**src/rtl/display_scan_pkg.sv**
```systemverilog
// Shared display definitions: hex glyph table, anode decode table, blank code
// and the frame type used by the digit scanner.
package display_scan_pkg;

  typedef enum logic [1:0] {
    DIGIT0 = 2'd0,
    DIGIT1 = 2'd1,
    DIGIT2 = 2'd2,
    DIGIT3 = 2'd3
  } digit_e;

  typedef struct packed {
    logic [15:0] val;
    logic [3:0]  dp;
  } frame_t;

  localparam logic [7:0] BLANK = 8'hFF;

  // Active-low g..a glyphs, entry [n] is hex digit n (0-9, A, b, C, d, E, F).
  localparam logic [15:0][6:0] HEX_GLYPH = {
    7'h0E, 7'h06, 7'h21, 7'h46, 7'h03, 7'h08, 7'h10, 7'h00,
    7'h78, 7'h02, 7'h12, 7'h19, 7'h30, 7'h24, 7'h79, 7'h40
  };

  localparam logic [3:0][3:0] ANODE_ONEHOT = {
    4'b0111, 4'b1011, 4'b1101, 4'b1110
  };

  // True when every nibble from position k up to the top of v is zero.
  function automatic logic upper_zero(input logic [15:0] v, input logic [1:0] k);
    return (v >> {k, 2'b00}) == 16'h0000;
  endfunction

endpackage

```
**src/rtl/display_scan_display7seg.sv**
```systemverilog
// Hex nibble to active-low seven-segment glyph (g..a); decimal point is
// handled by the caller.
module display7seg
  import display_scan_pkg::*;
(
  input  logic [3:0] hex_i,
  output logic [6:0] seg_o
);

  always_comb begin
    seg_o = HEX_GLYPH[hex_i];
  end

endmodule

```
**src/rtl/display_scan.sv**
```systemverilog
// Four-digit multiplexed seven-segment scanner with frame-synchronous value
// update and optional leading-zero blanking.
module display_scan
  import display_scan_pkg::*;
#(
  parameter int unsigned CLK_DIV = 50000
) (
  input  logic        clk,
  input  logic        rst,
  input  logic        load,
  input  logic [15:0] value,
  input  logic [3:0]  dp_mask,
  input  logic        blank_lz,
  output logic [3:0]  an,
  output logic [7:0]  seg,
  output logic        pending
);

  logic [15:0] cnt_q, cnt_d;
  digit_e      idx_q, idx_d;
  frame_t      disp_q, disp_d;
  frame_t      pend_q, pend_d;
  logic        pending_q, pending_d;
  logic [3:0]  an_q, an_d;
  logic [7:0]  seg_q, seg_d;

  logic        tick;
  logic        boundary;
  logic        blank;
  logic [3:0]  nib;
  logic [6:0]  glyph;

  always_comb begin
    tick     = (cnt_q == 16'(CLK_DIV - 1));
    boundary = tick && (idx_q == DIGIT3);
    cnt_d    = tick ? '0 : cnt_q + 16'd1;
    idx_d    = tick ? digit_e'(idx_q + 2'd1) : idx_q;
  end

  // A load on the boundary cycle bypasses the pending buffer so the new
  // frame starts with it and nothing is left pending.
  always_comb begin
    pend_d    = pend_q;
    pending_d = pending_q;
    disp_d    = disp_q;
    if (load) begin
      pend_d    = '{val: value, dp: dp_mask};
      pending_d = 1'b1;
    end
    if (boundary) begin
      if (load) begin
        disp_d = '{val: value, dp: dp_mask};
      end else if (pending_q) begin
        disp_d = pend_q;
      end
      pending_d = 1'b0;
    end
  end

  // Outputs are computed from the post-edge index and frame so the slot
  // shown after a tick is consistent with a freshly transferred value.
  always_comb begin
    nib   = disp_d.val[{idx_d, 2'b00} +: 4];
    blank = blank_lz && (idx_d != DIGIT0) && upper_zero(disp_d.val, idx_d);
    an_d  = an_q;
    seg_d = seg_q;
    if (tick) begin
      if (blank) begin
        an_d  = '1;
        seg_d = BLANK;
      end else begin
        an_d  = ANODE_ONEHOT[idx_d];
        seg_d = {~disp_d.dp[idx_d], glyph};
      end
    end
  end

  display7seg u_dec (
    .hex_i (nib),
    .seg_o (glyph)
  );

  always_ff @(posedge clk or posedge rst) begin
    if (rst) begin
      cnt_q     <= '0;
      idx_q     <= DIGIT0;
      disp_q    <= '0;
      pend_q    <= '0;
      pending_q <= 1'b0;
      an_q      <= 4'b1110;
      seg_q     <= 8'hC0;
    end else begin
      cnt_q     <= cnt_d;
      idx_q     <= idx_d;
      disp_q    <= disp_d;
      pend_q    <= pend_d;
      pending_q <= pending_d;
      an_q      <= an_d;
      seg_q     <= seg_d;
    end
  end

  assign an      = an_q;
  assign seg     = seg_q;
  assign pending = pending_q;

endmodule

```
**config.mk**
```make
export PLATFORM = ihp-sg13g2
export DESIGN_NAME = display_scan
export DESIGN_NICKNAME = d
export VERILOG_FILES = /design/src/rtl/display_scan_pkg.sv /design/src/rtl/display_scan_display7seg.sv /design/src/rtl/display_scan.sv
export SDC_FILE = /design/constraint.sdc
export NUM_CORES = 1
export LEC_CHECK = 0
export ABC_AREA = 1
export BUFFER_PORTS_ARGS = -buffer_cell sg13g2_buf_4
export CAP_MARGIN = 20
export CELL_PAD_IN_SITES_DETAIL_PLACEMENT = 1
export CELL_PAD_IN_SITES_GLOBAL_PLACEMENT = 1
export CORE_ASPECT_RATIO = 1.4
export CORE_UTILIZATION = 46
export DETAILED_ROUTE_END_ITERATION = 6
export GPL_TIMING_DRIVEN = 0
export PLACE_DENSITY = 0.86
export SYNTH_ARGS = -nofsm -noshare
export SYNTH_HDL_FRONTEND = slang
export SYNTH_SLANG_ARGS = --single-unit
```
**constraint.sdc**
```tcl
create_clock -name clk -period 2.1 [get_ports clk]
set_clock_uncertainty 0.15 [all_clocks]
set_input_delay 0.21 -clock clk [delete_from_list [all_inputs] [get_ports clk]]
set_output_delay 0.21 -clock clk [all_outputs]
set_load 0.05 [all_outputs]
```
==> summary.txt, run 1 <==
Global route
  – Initial antenna violation count: 0
  – Largest net degree at the start of global routing: 17
  – Global-route wire length before repair: 28400 um
  – GRT Util Overall: 10.6%
  – GRT Residual Overflow: 0
  – Vias in the first global route: 3941

Logic synthesis
  – Simple-gate share of the synthesized area: 31.4%
  – Cells after Synth: 495
  – Synth Cell Area: 0.00684 sq mm
  – Seq/Total Area, Yosys: 50.9%
  – Count of cell types in the netlist: 24
  – Syn nets: 519
  – Top cell type's share of synthesized area: 50.9%
  – Dominant cells by area after synthesis: dfrbpq_1 51%, nand2_1 14%, inv_1 6.6%
  – Synth Area per Inst: 13.8 sq um
  – Number of warnings issued by yosys: 1
  – Largest family of logic cells by synthesized area: simple AND/OR/NAND/NOR gates
  – Post-synthesis compound-gate area fraction: 7.51%
  – Mux share of post-synthesis cell area: 0%
  – Xor/xnor cell area share of the yosys netlist: 1.70%
  – Synthesis-stage register bit count: 71
  – Post-synth top area cell: dfrbpq_1

Worst setup path
  – Reg-to-reg endpoint: seg[3]
  – Critical Path RT: 2.11 ns
  – CP top delay family: simple AND/OR/NAND/NOR gates
  – R2R Setup Slk: -0.33 ns
  – CP startpoint kind: flip-flop
  – Critical Path Slowest Stage Cell: dfrbpq_2
  – Worst setup EP type: flip-flop
  – Critical path class: reg2reg
  – RR Startpoint: cnt_q[6]
  – Delay of the slowest cell on the worst path: 0.21 ns
  – Crit-path most repeated cell: nand2_1
  – CP max FO: 4
  – Crit path launch: cnt_q[6]
  – End of the critical path: seg[3]
  – CP bufs+invs: 6
  – CP arrival: 2.44 ns
  – Levels on crit path: 23
  – Cell breakdown of the critical path: inv_2 -> nor2_2 -> nand2_2 -> nor2_2 -> nand3_1 -> buf_2 -> nor2b_2 -> nand3_1 -> buf_4 -> buf_1 -> nand2_1 -> nand2_2 -> nand2_1 -> nand2_2 -> buf_1 -> nor2_2 -> buf_1 -> nand2_1 -> a21oi_1 -> nand2_1 -> nand2_1 -> nor2_1 -> nor2_1
  – Worst Reg-to-Reg Cells: 23

Place
  – Routability cong.: 0.498
  – IO buf count: 36
  – Pre-CTS setup slack: -0.459 ns
  – DP Wirelength: 11200 um
  – Placed Cells: 555
  – Placed Area: 0.00754 sq mm

Timing
  – Relative slew slack: 89.8%
  – Final-report hold violation count: 0
  – Final period util: 116%
  – Worst Max-Slew Pin Slew: 0.255 ns
  – Max-fanout violation count: 1
  – Setup ws final: -0.331 ns
  – Final min period: 2.43 ns
  – Setup violators final: 12
  – RSZ-0062 raised after global routing: true
  – Slew Limit Fails: 0
  – Max Clk Rate: 411 MHz

Power and ir drop
  – Leakage: 306 nW
  – Pwr Density: 389 mW/mm^2
  – VDD IR max: 0.00681 V
  – Final Power: 3.60 mW

Floorplanning
  – Die width: 138 um
  – Core area: 0.0144 sq mm
  – # rows: 37
  – Number of tapcells: 0
  – IO Pins: 37
  – Die Y: 179 um
  – Initial core utilization: 47.6%
  – Die ar.: 0.0247 sq mm

Drt
  – WL final: 18900 um
  – Routed WL per cell: 28.7 um
  – Routed wl Metal4: 1990 um
  – Final antenna-violating net count: 0
  – Routed wl Metal3: 5980 um
  – Remaining DRCs: 0
  – Avg Vias per Cell: 6.10
  – TritonRoute pass-1 iters: 5
  – WL Metal2: 10900 um
  – Via count: 4014
  – DRT iter0 DRCs: 266

CTS
  – H-tree depth: 4
  – Worst-Skew Late Latency: 0.29 ns
  – Clk buf depth: 2
  – Clock net sink count: 71
  – CTS tree: done
  – CTS root buf: buf_8
  – Inserted Clock Buffers: 17
  – Clock Pin Slew Worst Setup and Hold Paths: 0.03 ns

Finish
  – Number of antenna diodes: 0
  – Final Util: 64.4%
  – Most frequent cells in the layout: 111 x nand2_1, 86 x buf_1, 85 x inv_1, 62 x dfrbpq_1
  – Fraction of layout cells with a size suffix above 1: 20.7%
  – Area grow syn2layout: 35.3%
  – Finished Cell Area: 0.00925 sq mm
  – Commonest non-fill, non-tap cell in the layout: nand2_1
  – Non-filler instance count after layout: 658
  – Nets: 675

Job
  – Max-cap violations: 0

Run status
  – Outcome: finished, violations left
  – Failing checks: max-fanout violations, negative setup slack

Worst hold path
  – Worst Hold Class: in2reg
[worst min-delay path by stage]
stage	from	end	slack, ns	cells past startpoint
2_1_floorplan	cnt_q[0]	cnt_q[0]	0.11	1
3_3_place_gp	cnt_q[0]	cnt_q[0]	0.12	1
3_5_place_dp	cnt_q[2]	cnt_q[2]	0.12	1
4_1_cts	value[13]	pend_q[17]	0.0006	5
5_1_grt	value[13]	pend_q[17]	0.02	5
6_report	value[13]	pend_q[17]	0.02	5
[state kept, by name (all words and copies together), names as in the netlist]
register	count
an	4
cnt_q	16
disp_q	20
idx_q	2
pend_q	20
pending	1
seg	8
[per-layer routing]
layer / track usage (%) / vias to the layer above / share of wire [%]
Metal3: 11.9 / 211 / 32
Metal4: 1.32 / 0 / 11
Metal2: 32.7 / 1879 / 58
Metal5: 0 / - / 0
Metal1: - / 1924 / -
[tightest hold or removal path, cell delays in order]
cell	delay [ns]
buf_4	0.06
nand2_1	0.03
inv_1	0.04
a21oi_1	0.05
inv_1	0.04
[layout make-up]
| class | count | area [sq um] |
|---|---|---|
| fill | 992 | 5120 |
| sequential | 71 | 3490 |
| multi-input combinational | 328 | 2910 |
| timing repair buffer | 137 | 1440 |
| clock buffer | 17 | 749 |
| inverter | 84 | 475 |
| buffer | 12 | 123 |
| clock inverter | 9 | 49.0 |
[cell families after synthesis]
family,count (synthesis)
buffers and inverters,96
AOI/OAI and AO/OA,56
and+or+nand+nor,264
xor gates and xnor gates,8
DFF,71
[synthesized netlist by cell type]
| master | count |
|---|---|
| nand2_2 | 8 |
| buf_1 | 7 |
| buf_2 | 2 |
| xnor2_1 | 4 |
| nand4_1 | 1 |
| and3_1 | 11 |
| buf_4 | 2 |
| o21ai_1 | 22 |
| buf_8 | 1 |
| nand2_1 | 130 |
| nand3_1 | 34 |
| nor3_2 | 3 |
| nor2b_1 | 7 |
| a21oi_1 | 31 |
| nor2_2 | 3 |
| inv_2 | 1 |
| xor2_1 | 4 |
| nor2b_2 | 1 |
| nor3_1 | 7 |
| nor2_1 | 53 |
| nand2b_1 | 6 |
| dfrbpq_1 | 71 |
| inv_1 | 83 |
| a22oi_1 | 3 |
[repair_timing]
item | in CTS | in global routing
pin swaps | 24 | 25
setup endpoints to repair | 12 | 13
hold buffers | 10 | 1
hold endpoints to repair | 10 | 1
setup buffers | 52 | 21
gates resized for setup | 42 | 29
[stage by stage]
step	TNS (ns)	hold WS [ns]
2_1_floorplan	0	0.108
3_3_place_gp	-17.92	0.118
3_5_place_dp	-4.19	0.124
4_1_cts	-0.00798	0.000570
5_1_grt	-4.95	0.0188
6_report	-2.89	0.0205
[where the power goes]
part / switching, mW / total [mW] / internal, mW
combinational: 0.0634 / 0.118 / 0.0543
sequential: 0.00885 / 1.83 / 1.83
clock: 0.498 / 1.65 / 1.15
Note: power is estimated with default switching activity, not from simulation.
==> run 2, diff against run 1 <==
--- a/config.mk
+++ b/config.mk
@@ -5,16 +5,16 @@
 export SDC_FILE = /design/constraint.sdc
 export NUM_CORES = 1
 export LEC_CHECK = 0
-export ABC_AREA = 1
+export ABC_AREA = 0
 export BUFFER_PORTS_ARGS = -buffer_cell sg13g2_buf_4
 export CAP_MARGIN = 20
 export CELL_PAD_IN_SITES_DETAIL_PLACEMENT = 1
 export CELL_PAD_IN_SITES_GLOBAL_PLACEMENT = 1
 export CORE_ASPECT_RATIO = 1.4
-export CORE_UTILIZATION = 46
+export CORE_UTILIZATION = 52
 export DETAILED_ROUTE_END_ITERATION = 6
 export GPL_TIMING_DRIVEN = 0
-export PLACE_DENSITY = 0.86
+export PLACE_DENSITY = 0.91
 export SYNTH_ARGS = -nofsm -noshare
 export SYNTH_HDL_FRONTEND = slang
 export SYNTH_SLANG_ARGS = --single-unit
==> constraint.sdc (replaced) <==
create_clock -name clk -period 3.08 [get_ports clk]
set_clock_uncertainty 0.15 [all_clocks]
set_input_delay 0.308 -clock clk [delete_from_list [all_inputs] [get_ports clk]]
set_output_delay 0.308 -clock clk [all_outputs]
set_load 0.05 [all_outputs]
==> summary.txt, run 2 <==
CTS
  – Inserted Clock Buffers: 17 (unchanged)
  – CTS tree: done
  – Clock net sink count: 71 (unchanged)
  – H-tree depth: 4 (unchanged)
  – Worst-Skew Late Latency: 0.33 ns (+0.04 ns)
  – Clock Pin Slew Worst Setup and Hold Paths: 0.03 ns (about the same)
  – Post-CTS resize count: 0 (-100%)
  – CTS hold repair buffers: 0 (-10)
  – Postcts setup bufs: 0 (-100%)
  – CTS root buf: buf_4
  – Clk buf depth: 2 (unchanged)

Logic synthesis
  – Post-synthesis compound-gate area fraction: 7.29% (-0.21 points)
  – Count of cell types in the netlist: 33 (+38%)
  – Top-count cell post-synth: dfrbpq_1
  – Synth Area per Inst: 19.2 sq um (+39%)
  – Syn nets: 369 (-29%)
  – Dominant cells by area after synthesis: dfrbpq_1 52%, mux2_1 14%, nor2_1 2.7%
  – Largest family of logic cells by synthesized area: multiplexers
  – Synth Cell Area: 0.00664 sq mm (-3.0%)
  – Post-synth top area cell: dfrbpq_1
  – Number of warnings issued by yosys: 1 (unchanged)
  – Simple-gate share of the synthesized area: 15.3% (-16 points)
  – Ys flop type: dfrbpq_1
  – Seq/Total Area, Yosys: 52.4% (+1.6 points)
  – Cells after Synth: 345 (-30%)
  – Synthesis-stage register bit count: 71 (unchanged)
  – Xor/xnor cell area share of the yosys netlist: 4.16% (+2.5 points)
  – Commonest cells in the synthesized netlist: 71 x dfrbpq_1, 52 x mux2_1, 25 x nor2_1, 24 x inv_1, 19 x o21ai_1
  – Mux share of post-synthesis cell area: 16.5% (+17 points)
  – Top cell type's share of synthesized area: 52.4% (+1.6 points)

Worst setup path
  – CP arrival: 2.51 ns (+0.07 ns)
  – RR Startpoint: cnt_q[0]
  – Crit path launch: cnt_q[0]
  – CP startpoint kind: flip-flop
  – Worst Reg-to-Reg Cells: 12 (-48%)
  – CP max FO: 8 (+4)
  – Worst setup EP type: flip-flop
  – Critical path class: reg2reg
  – R2R Setup Slk: 0.63 ns (+0.97 ns)
  – Critical Path RT: 3.15 ns (+1.04 ns)
  – Reg-to-reg endpoint: an[1]

Place
  – DP Wirelength: 10300 um (-8.3%)
  – Pre-CTS setup slack: 0.636 ns (+1.10 ns)
  – Routability cong.: 0.468 (-6.0%)
  – IO buf count: 36 (unchanged)
  – Placed Area: 0.00736 sq mm (-2.3%)
  – Placed Cells: 409 (-26%)

Timing
  – Final-report hold violation count: 0 (unchanged)
  – Hold_ws: 0.0307 ns (+0.0103 ns)
  – RSZ-0062 raised after global routing: false
  – Slew Limit Fails: 0 (unchanged)
  – Max Clk Rate: 409 MHz (-0.61%)
  – Setup violators final: 0 (-12)
  – Relative slew slack: 82.4% (-7.4 points)
  – Max-fanout violation count: 1 (unchanged)
  – Final period util: 79.4% (-36 points)
  – Setup TNS: 0 ns (+2.89 ns)
  – Worst Max-Slew Pin Slew: 0.442 ns (+0.187 ns)
  – Setup ws final: 0.634 ns (+0.965 ns)
  – Final min period: 2.45 ns (+0.0149 ns)

Run status
  – Outcome: finished, violations left
  – Failing checks: max-fanout violations

Floorplanning
  – Die Y: 169 um (-5.9%)
  – Die width: 130 um (-5.5%)
  – Die ar.: 0.0220 sq mm (-11%)
  – Core area: 0.0122 sq mm (-15%)
  – IO Pins: 37 (unchanged)
  – Number of tapcells: 0 (unchanged)
  – Initial core utilization: 54.3% (+6.7 points)
  – # rows: 34 (-8.1%)

Drt
  – Avg Vias per Cell: 6.68 (+9.5%)
  – WL final: 13700 um (-27%)
  – Remaining DRCs: 0 (unchanged)
  – TritonRoute pass-1 iters: 4 (-1)
  – Top Metal Used: Metal5
  – WL Metal2: 7730 um (-29%)
  – Final antenna-violating net count: 0 (unchanged)
  – Routed WL per cell: 31.4 um (+9.5%)
  – DRT iter0 DRCs: 215 (-19%)
  – Via count: 2913 (-27%)
  – Routed wl Metal4: 519 um (-74%)
  – Routed wl Metal3: 5430 um (-9.2%)

Finish
  – Final Util: 64.0% (-0.38 points)
  – Fraction of layout cells with a size suffix above 1: 14.0% (-6.7 points)
  – Non-filler instance count after layout: 436 (-34%)
  – Most frequent cells in the layout: 71 x dfrbpq_1, 52 x mux2_1, 42 x buf_1, 40 x buf_4, 33 x inv_1
  – Finished Cell Area: 0.00782 sq mm (-15%)
  – Area grow syn2layout: 17.8%
  – Commonest non-fill, non-tap cell in the layout: dfrbpq_1
  – Top flop regs: disp_q x20, pend_q x20, cnt_q x16
  – Number of antenna diodes: 0 (unchanged)
  – Nets: 453 (-33%)

Job
  – Max-cap violations: 0 (unchanged)

Global route
  – GRT Residual Overflow: 0 (unchanged)
  – Initial antenna violation count: 0 (unchanged)
  – Largest net degree at the start of global routing: 17 (unchanged)
  – Global-route wire length before repair: 22100 um (-22%)
  – Vias in the first global route: 3135 (-20%)
  – GRT Util Overall: 9.14% (-1.5 points)

Worst hold path
  – Hold endpoint: pend_q[18]
  – Worst Hold Class: in2reg
  – HP Start: value[14]
  – Worst hold stages: 2 (-3)

Power and ir drop
  – VDD IR max: 0.00287 V (-58%)
  – Leakage: 284 nW (-7.2%)
  – Pwr Density: 254 mW/mm^2 (-35%)
  – Final Power: 1.99 mW (-45%)
run 2: cell count changes after synthesis, moves of 6 or more:
cell	delta
nand2_2	-7
and3_1	-10
inv_1	-59
mux2_1	+52
a22oi_1	+11
buf_1	+7
xnor2_1	+7
nor2_1	-28
nand3_1	-25
nand2_1	-113
nand4_1	+6
a21oi_1	-22
run 2: cells by family after synthesis:
kind of cell	count (synthesis)
compound gates	48
buf+inv	42
mux	56
flops	71
xor+xnor	19
simple gates	109
run 2: area by class of cell:
| cell class | instances | area (sq um) |
|---|---|---|
| Timing Repair Buffer | 65 | 742 |
| Buffer | 18 | 154 |
| Fill cell | 740 | 4400 |
| Clock inverter | 9 | 49.0 |
| Clock buffer | 17 | 392 |
| Sequential cell | 71 | 3480 |
| Inverter | 24 | 131 |
| Multi-Input combinational cell | 232 | 2870 |
run 2: critical path, cell delays in order, from the launching register on:
cell and delay [ns]:
dfrbpq_1 0.23, and4_2 0.24, nand4_1 0.28, nor2_2 0.23, mux4_1 0.18, mux2_1 0.14
buf_4 0.08, buf_1 0.14, or2_1 0.14, o21ai_1 0.17, nand3_1 0.12, buf_4 0.12
a21o_1 0.12
run 2: how the worst max path moves through the flow:
stage              to  slack, ns
3_3_place_gp   seg[0]       0.68
5_1_grt         an[1]       0.47
2_1_floorplan   an[1]       1.13
3_5_place_dp    an[1]       0.64
6_report        an[1]       0.63
4_1_cts         an[1]       0.66
run 2: per-layer routing:
| metal | up-vias | GRT usage (%) |
|---|---|---|
| Metal3 | 69 | 12.4 |
| Metal4 | 2 | 0.150 |
| Metal2 | 1393 | 25.9 |
| Metal5 | - | 0 |
| Metal1 | 1449 | - |
run 2: report_power, final:
| group | internal [mW] | switching (mW) | total, mW |
|---|---|---|---|
| combinational | 0.0370 | 0.0368 | 0.0738 |
| sequential | 1.25 | 0.00640 | 1.25 |
| clock | 0.400 | 0.259 | 0.659 |
==> run 3, diff against run 2 <==
--- a/config.mk
+++ b/config.mk
@@ -11,10 +11,10 @@
 export CELL_PAD_IN_SITES_DETAIL_PLACEMENT = 1
 export CELL_PAD_IN_SITES_GLOBAL_PLACEMENT = 1
 export CORE_ASPECT_RATIO = 1.4
-export CORE_UTILIZATION = 52
+export CORE_UTILIZATION = 44
 export DETAILED_ROUTE_END_ITERATION = 6
 export GPL_TIMING_DRIVEN = 0
-export PLACE_DENSITY = 0.91
+export PLACE_DENSITY = 0.82
 export SYNTH_ARGS = -nofsm -noshare
 export SYNTH_HDL_FRONTEND = slang
 export SYNTH_SLANG_ARGS = --single-unit
==> constraint.sdc (replaced) <==
create_clock -name clk -period 2.24 [get_ports clk]
set_clock_uncertainty 0.15 [all_clocks]
set_input_delay 0.224 -clock clk [delete_from_list [all_inputs] [get_ports clk]]
set_output_delay 0.224 -clock clk [all_outputs]
set_load 0.05 [all_outputs]
==> summary.txt, run 3 (synthesis results as in run 2) <==
CTS
  – H-tree depth: 4 (unchanged)
  – Clk buf depth: 2 (unchanged)
  – Clock Pin Slew Worst Setup and Hold Paths: 0.03 ns (about the same)
  – Inserted Clock Buffers: 17 (unchanged)
  – Worst-Skew Late Latency: 0.30 ns (-0.03 ns)
  – CTS root buf: buf_8
  – CTS tree: done
  – Clock net sink count: 71 (unchanged)

Place
  – IO buf count: 36 (unchanged)
  – Routability cong.: 0.466 (-0.36%)
  – Placed Cells: 408 (-0.24%)
  – DP Wirelength: 10300 um (+0.13%)
  – Pre-CTS setup slack: -0.185 ns (-0.821 ns)

Finish
  – Nets: 482 (+6.4%)
  – Commonest non-fill, non-tap cell in the layout: dfrbpq_1
  – Fraction of layout cells with a size suffix above 1: 17.6% (+3.6 points)
  – Number of antenna diodes: 0 (unchanged)
  – Non-filler instance count after layout: 465 (+6.7%)
  – Layout fillers: 931 (+26%)
  – Most frequent cells in the layout: 69 x dfrbpq_1, 52 x mux2_1, 45 x buf_1, 43 x buf_4, 33 x inv_1
  – Final Util: 57.8% (-6.2 points)
  – Area grow syn2layout: 29.0%
  – Seq. cell area: 0.00348 sq mm (+0.10%)
  – Top flop regs: disp_q x20, pend_q x20, cnt_q x16
  – Area occupied by multi-input gates: 0.00290 sq mm (+0.82%)

Timing
  – Max Clk Rate: 470 MHz (+15%)
  – Setup ws final: 0.111 ns (-0.522 ns)
  – Setup violators final: 0 (unchanged)
  – Max-fanout violation count: 1 (unchanged)
  – Slew Limit Fails: 0 (unchanged)
  – Relative slew slack: 89.5% (+7.1 points)
  – Final min period: 2.13 ns (-0.318 ns)
  – Setup TNS: 0 ns (unchanged)
  – Final period util: 95.0% (+16 points)
  – Worst Max-Slew Pin Slew: 0.263 ns (-0.179 ns)
  – Final-report hold violation count: 0 (unchanged)

Floorplanning
  – Core area: 0.0148 sq mm (+21%)
  – Die Y: 180 um (+6.9%)
  – Initial core utilization: 44.8% (-9.6 points)
  – Number of tapcells: 0 (unchanged)
  – IO Pins: 37 (unchanged)
  – Die width: 139 um (+6.4%)
  – Die ar.: 0.0250 sq mm (+14%)
  – # rows: 38 (+12%)

Global route
  – GRT Residual Overflow: 0 (unchanged)
  – Initial antenna violation count: 0 (unchanged)
  – GRT Util Overall: 8.21% (-0.93 points)
  – Global-route wire length before repair: 22700 um (+2.4%)
  – Vias in the first global route: 3275 (+4.5%)
  – Largest net degree at the start of global routing: 17 (unchanged)

Worst hold path
  – Worst Hold Class: in2reg

Drt
  – DRT iter0 DRCs: 244 (+13%)
  – Final antenna-violating net count: 0 (unchanged)
  – Routed WL per cell: 31.5 um (+0.30%)
  – TritonRoute pass-1 iters: 5 (+1)
  – Avg Vias per Cell: 6.68 (about the same)
  – WL final: 14600 um (+7.0%)
  – Via count: 3104 (+6.6%)
  – Remaining DRCs: 0 (unchanged)

Run status
  – Failing checks: max-fanout violations
  – Outcome: finished, violations left

Job
  – Max-cap violations: 0 (unchanged)

Worst setup path
  – CP max FO: 8 (unchanged)
  – CP arrival: 2.15 ns (-0.36 ns)
  – CP startpoint kind: flip-flop
  – Critical path class: reg2reg
  – Worst setup EP type: flip-flop
  – Critical Path RT: 2.27 ns (-0.88 ns)

Power and ir drop
  – Leakage: 410 nW (+44%)
  – VDD IR max: 0.00268 V (-6.6%)
  – Pwr Density: 393 mW/mm^2 (+54%)
run 3: layout make-up:
type / count / area share, %
timing repair buffer: 95 / 12.9
clock inverter: 9 / 0.572
multi-input combinational: 232 / 33.8
inverter: 24 / 1.53
sequential: 71 / 40.7
buffer: 17 / 1.74
clock buffer: 17 / 8.75
run 3: timing repair:
item	4_1_cts	5_1_grt
pin swaps	8	5
hold buffers	12	0
gates resized for setup	3	16
setup buffers	15	5
endpoints found under the setup margin	9	9
hold endpoints to repair	12	0
cloned	0	0
run 3: worst max-delay path: stages (launching register included):
cell,delay (ns)
dfrbpq_1,0.22
and4_2,0.22
nand4_1,0.13
buf_2,0.12
buf_1,0.10
nor4_2,0.18
buf_2,0.15
mux2_1,0.18
o21ai_1,0.05
a22oi_1,0.09
nand2b_1,0.12
nand3_1,0.06
buf_4,0.12
a21o_1,0.11
run 3: final timing paths:
check	depth (start not counted)	end	startpoint	slack, ns
hold / removal	2	pend_q[17]	value[13]	0.009
hold reg to reg	1	cnt_q[3]	cnt_q[3]	0.13
max in group asynchronous	5	cnt_q[8]	rst	1.19
setup / recovery	13	seg[7]	cnt_q[0]	0.11
min in group asynchronous	3	cnt_q[4]	rst	0.16
setup reg to reg	13	seg[7]	cnt_q[0]	0.11
run 3: power by group:
| group | switching, mW | total (mW) | internal (mW) |
|---|---|---|---|
| Sequential | 0.00841 | 1.73 | 1.72 |
| Combinational | 0.0535 | 0.114 | 0.0609 |
| Clock | 0.440 | 1.52 | 1.08 |
| Total | 0.501 | 3.36 | 2.86 |
run 3: per-layer routing:
| metal | wire (um) | global-route usage [%] |
|---|---|---|
| Metal2 | 8250 | 22.5 |
| Metal3 | 5510 | 11.2 |
| Metal4 | 866 | 0.552 |
| Metal5 | 26 | 0 |
run 3: through the flow:
step	hold WS [ns]	cell area (sq um)	power, mW
4_1_cts	0.000479	8470	3.39
5_1_grt	0.00371	8560	3.46
2_1_floorplan	0.109	6640	1.79
6_report	0.00884	8560	3.36
3_5_place_dp	0.129	7350	1.84
3_3_place_gp	0.120	7160	1.83
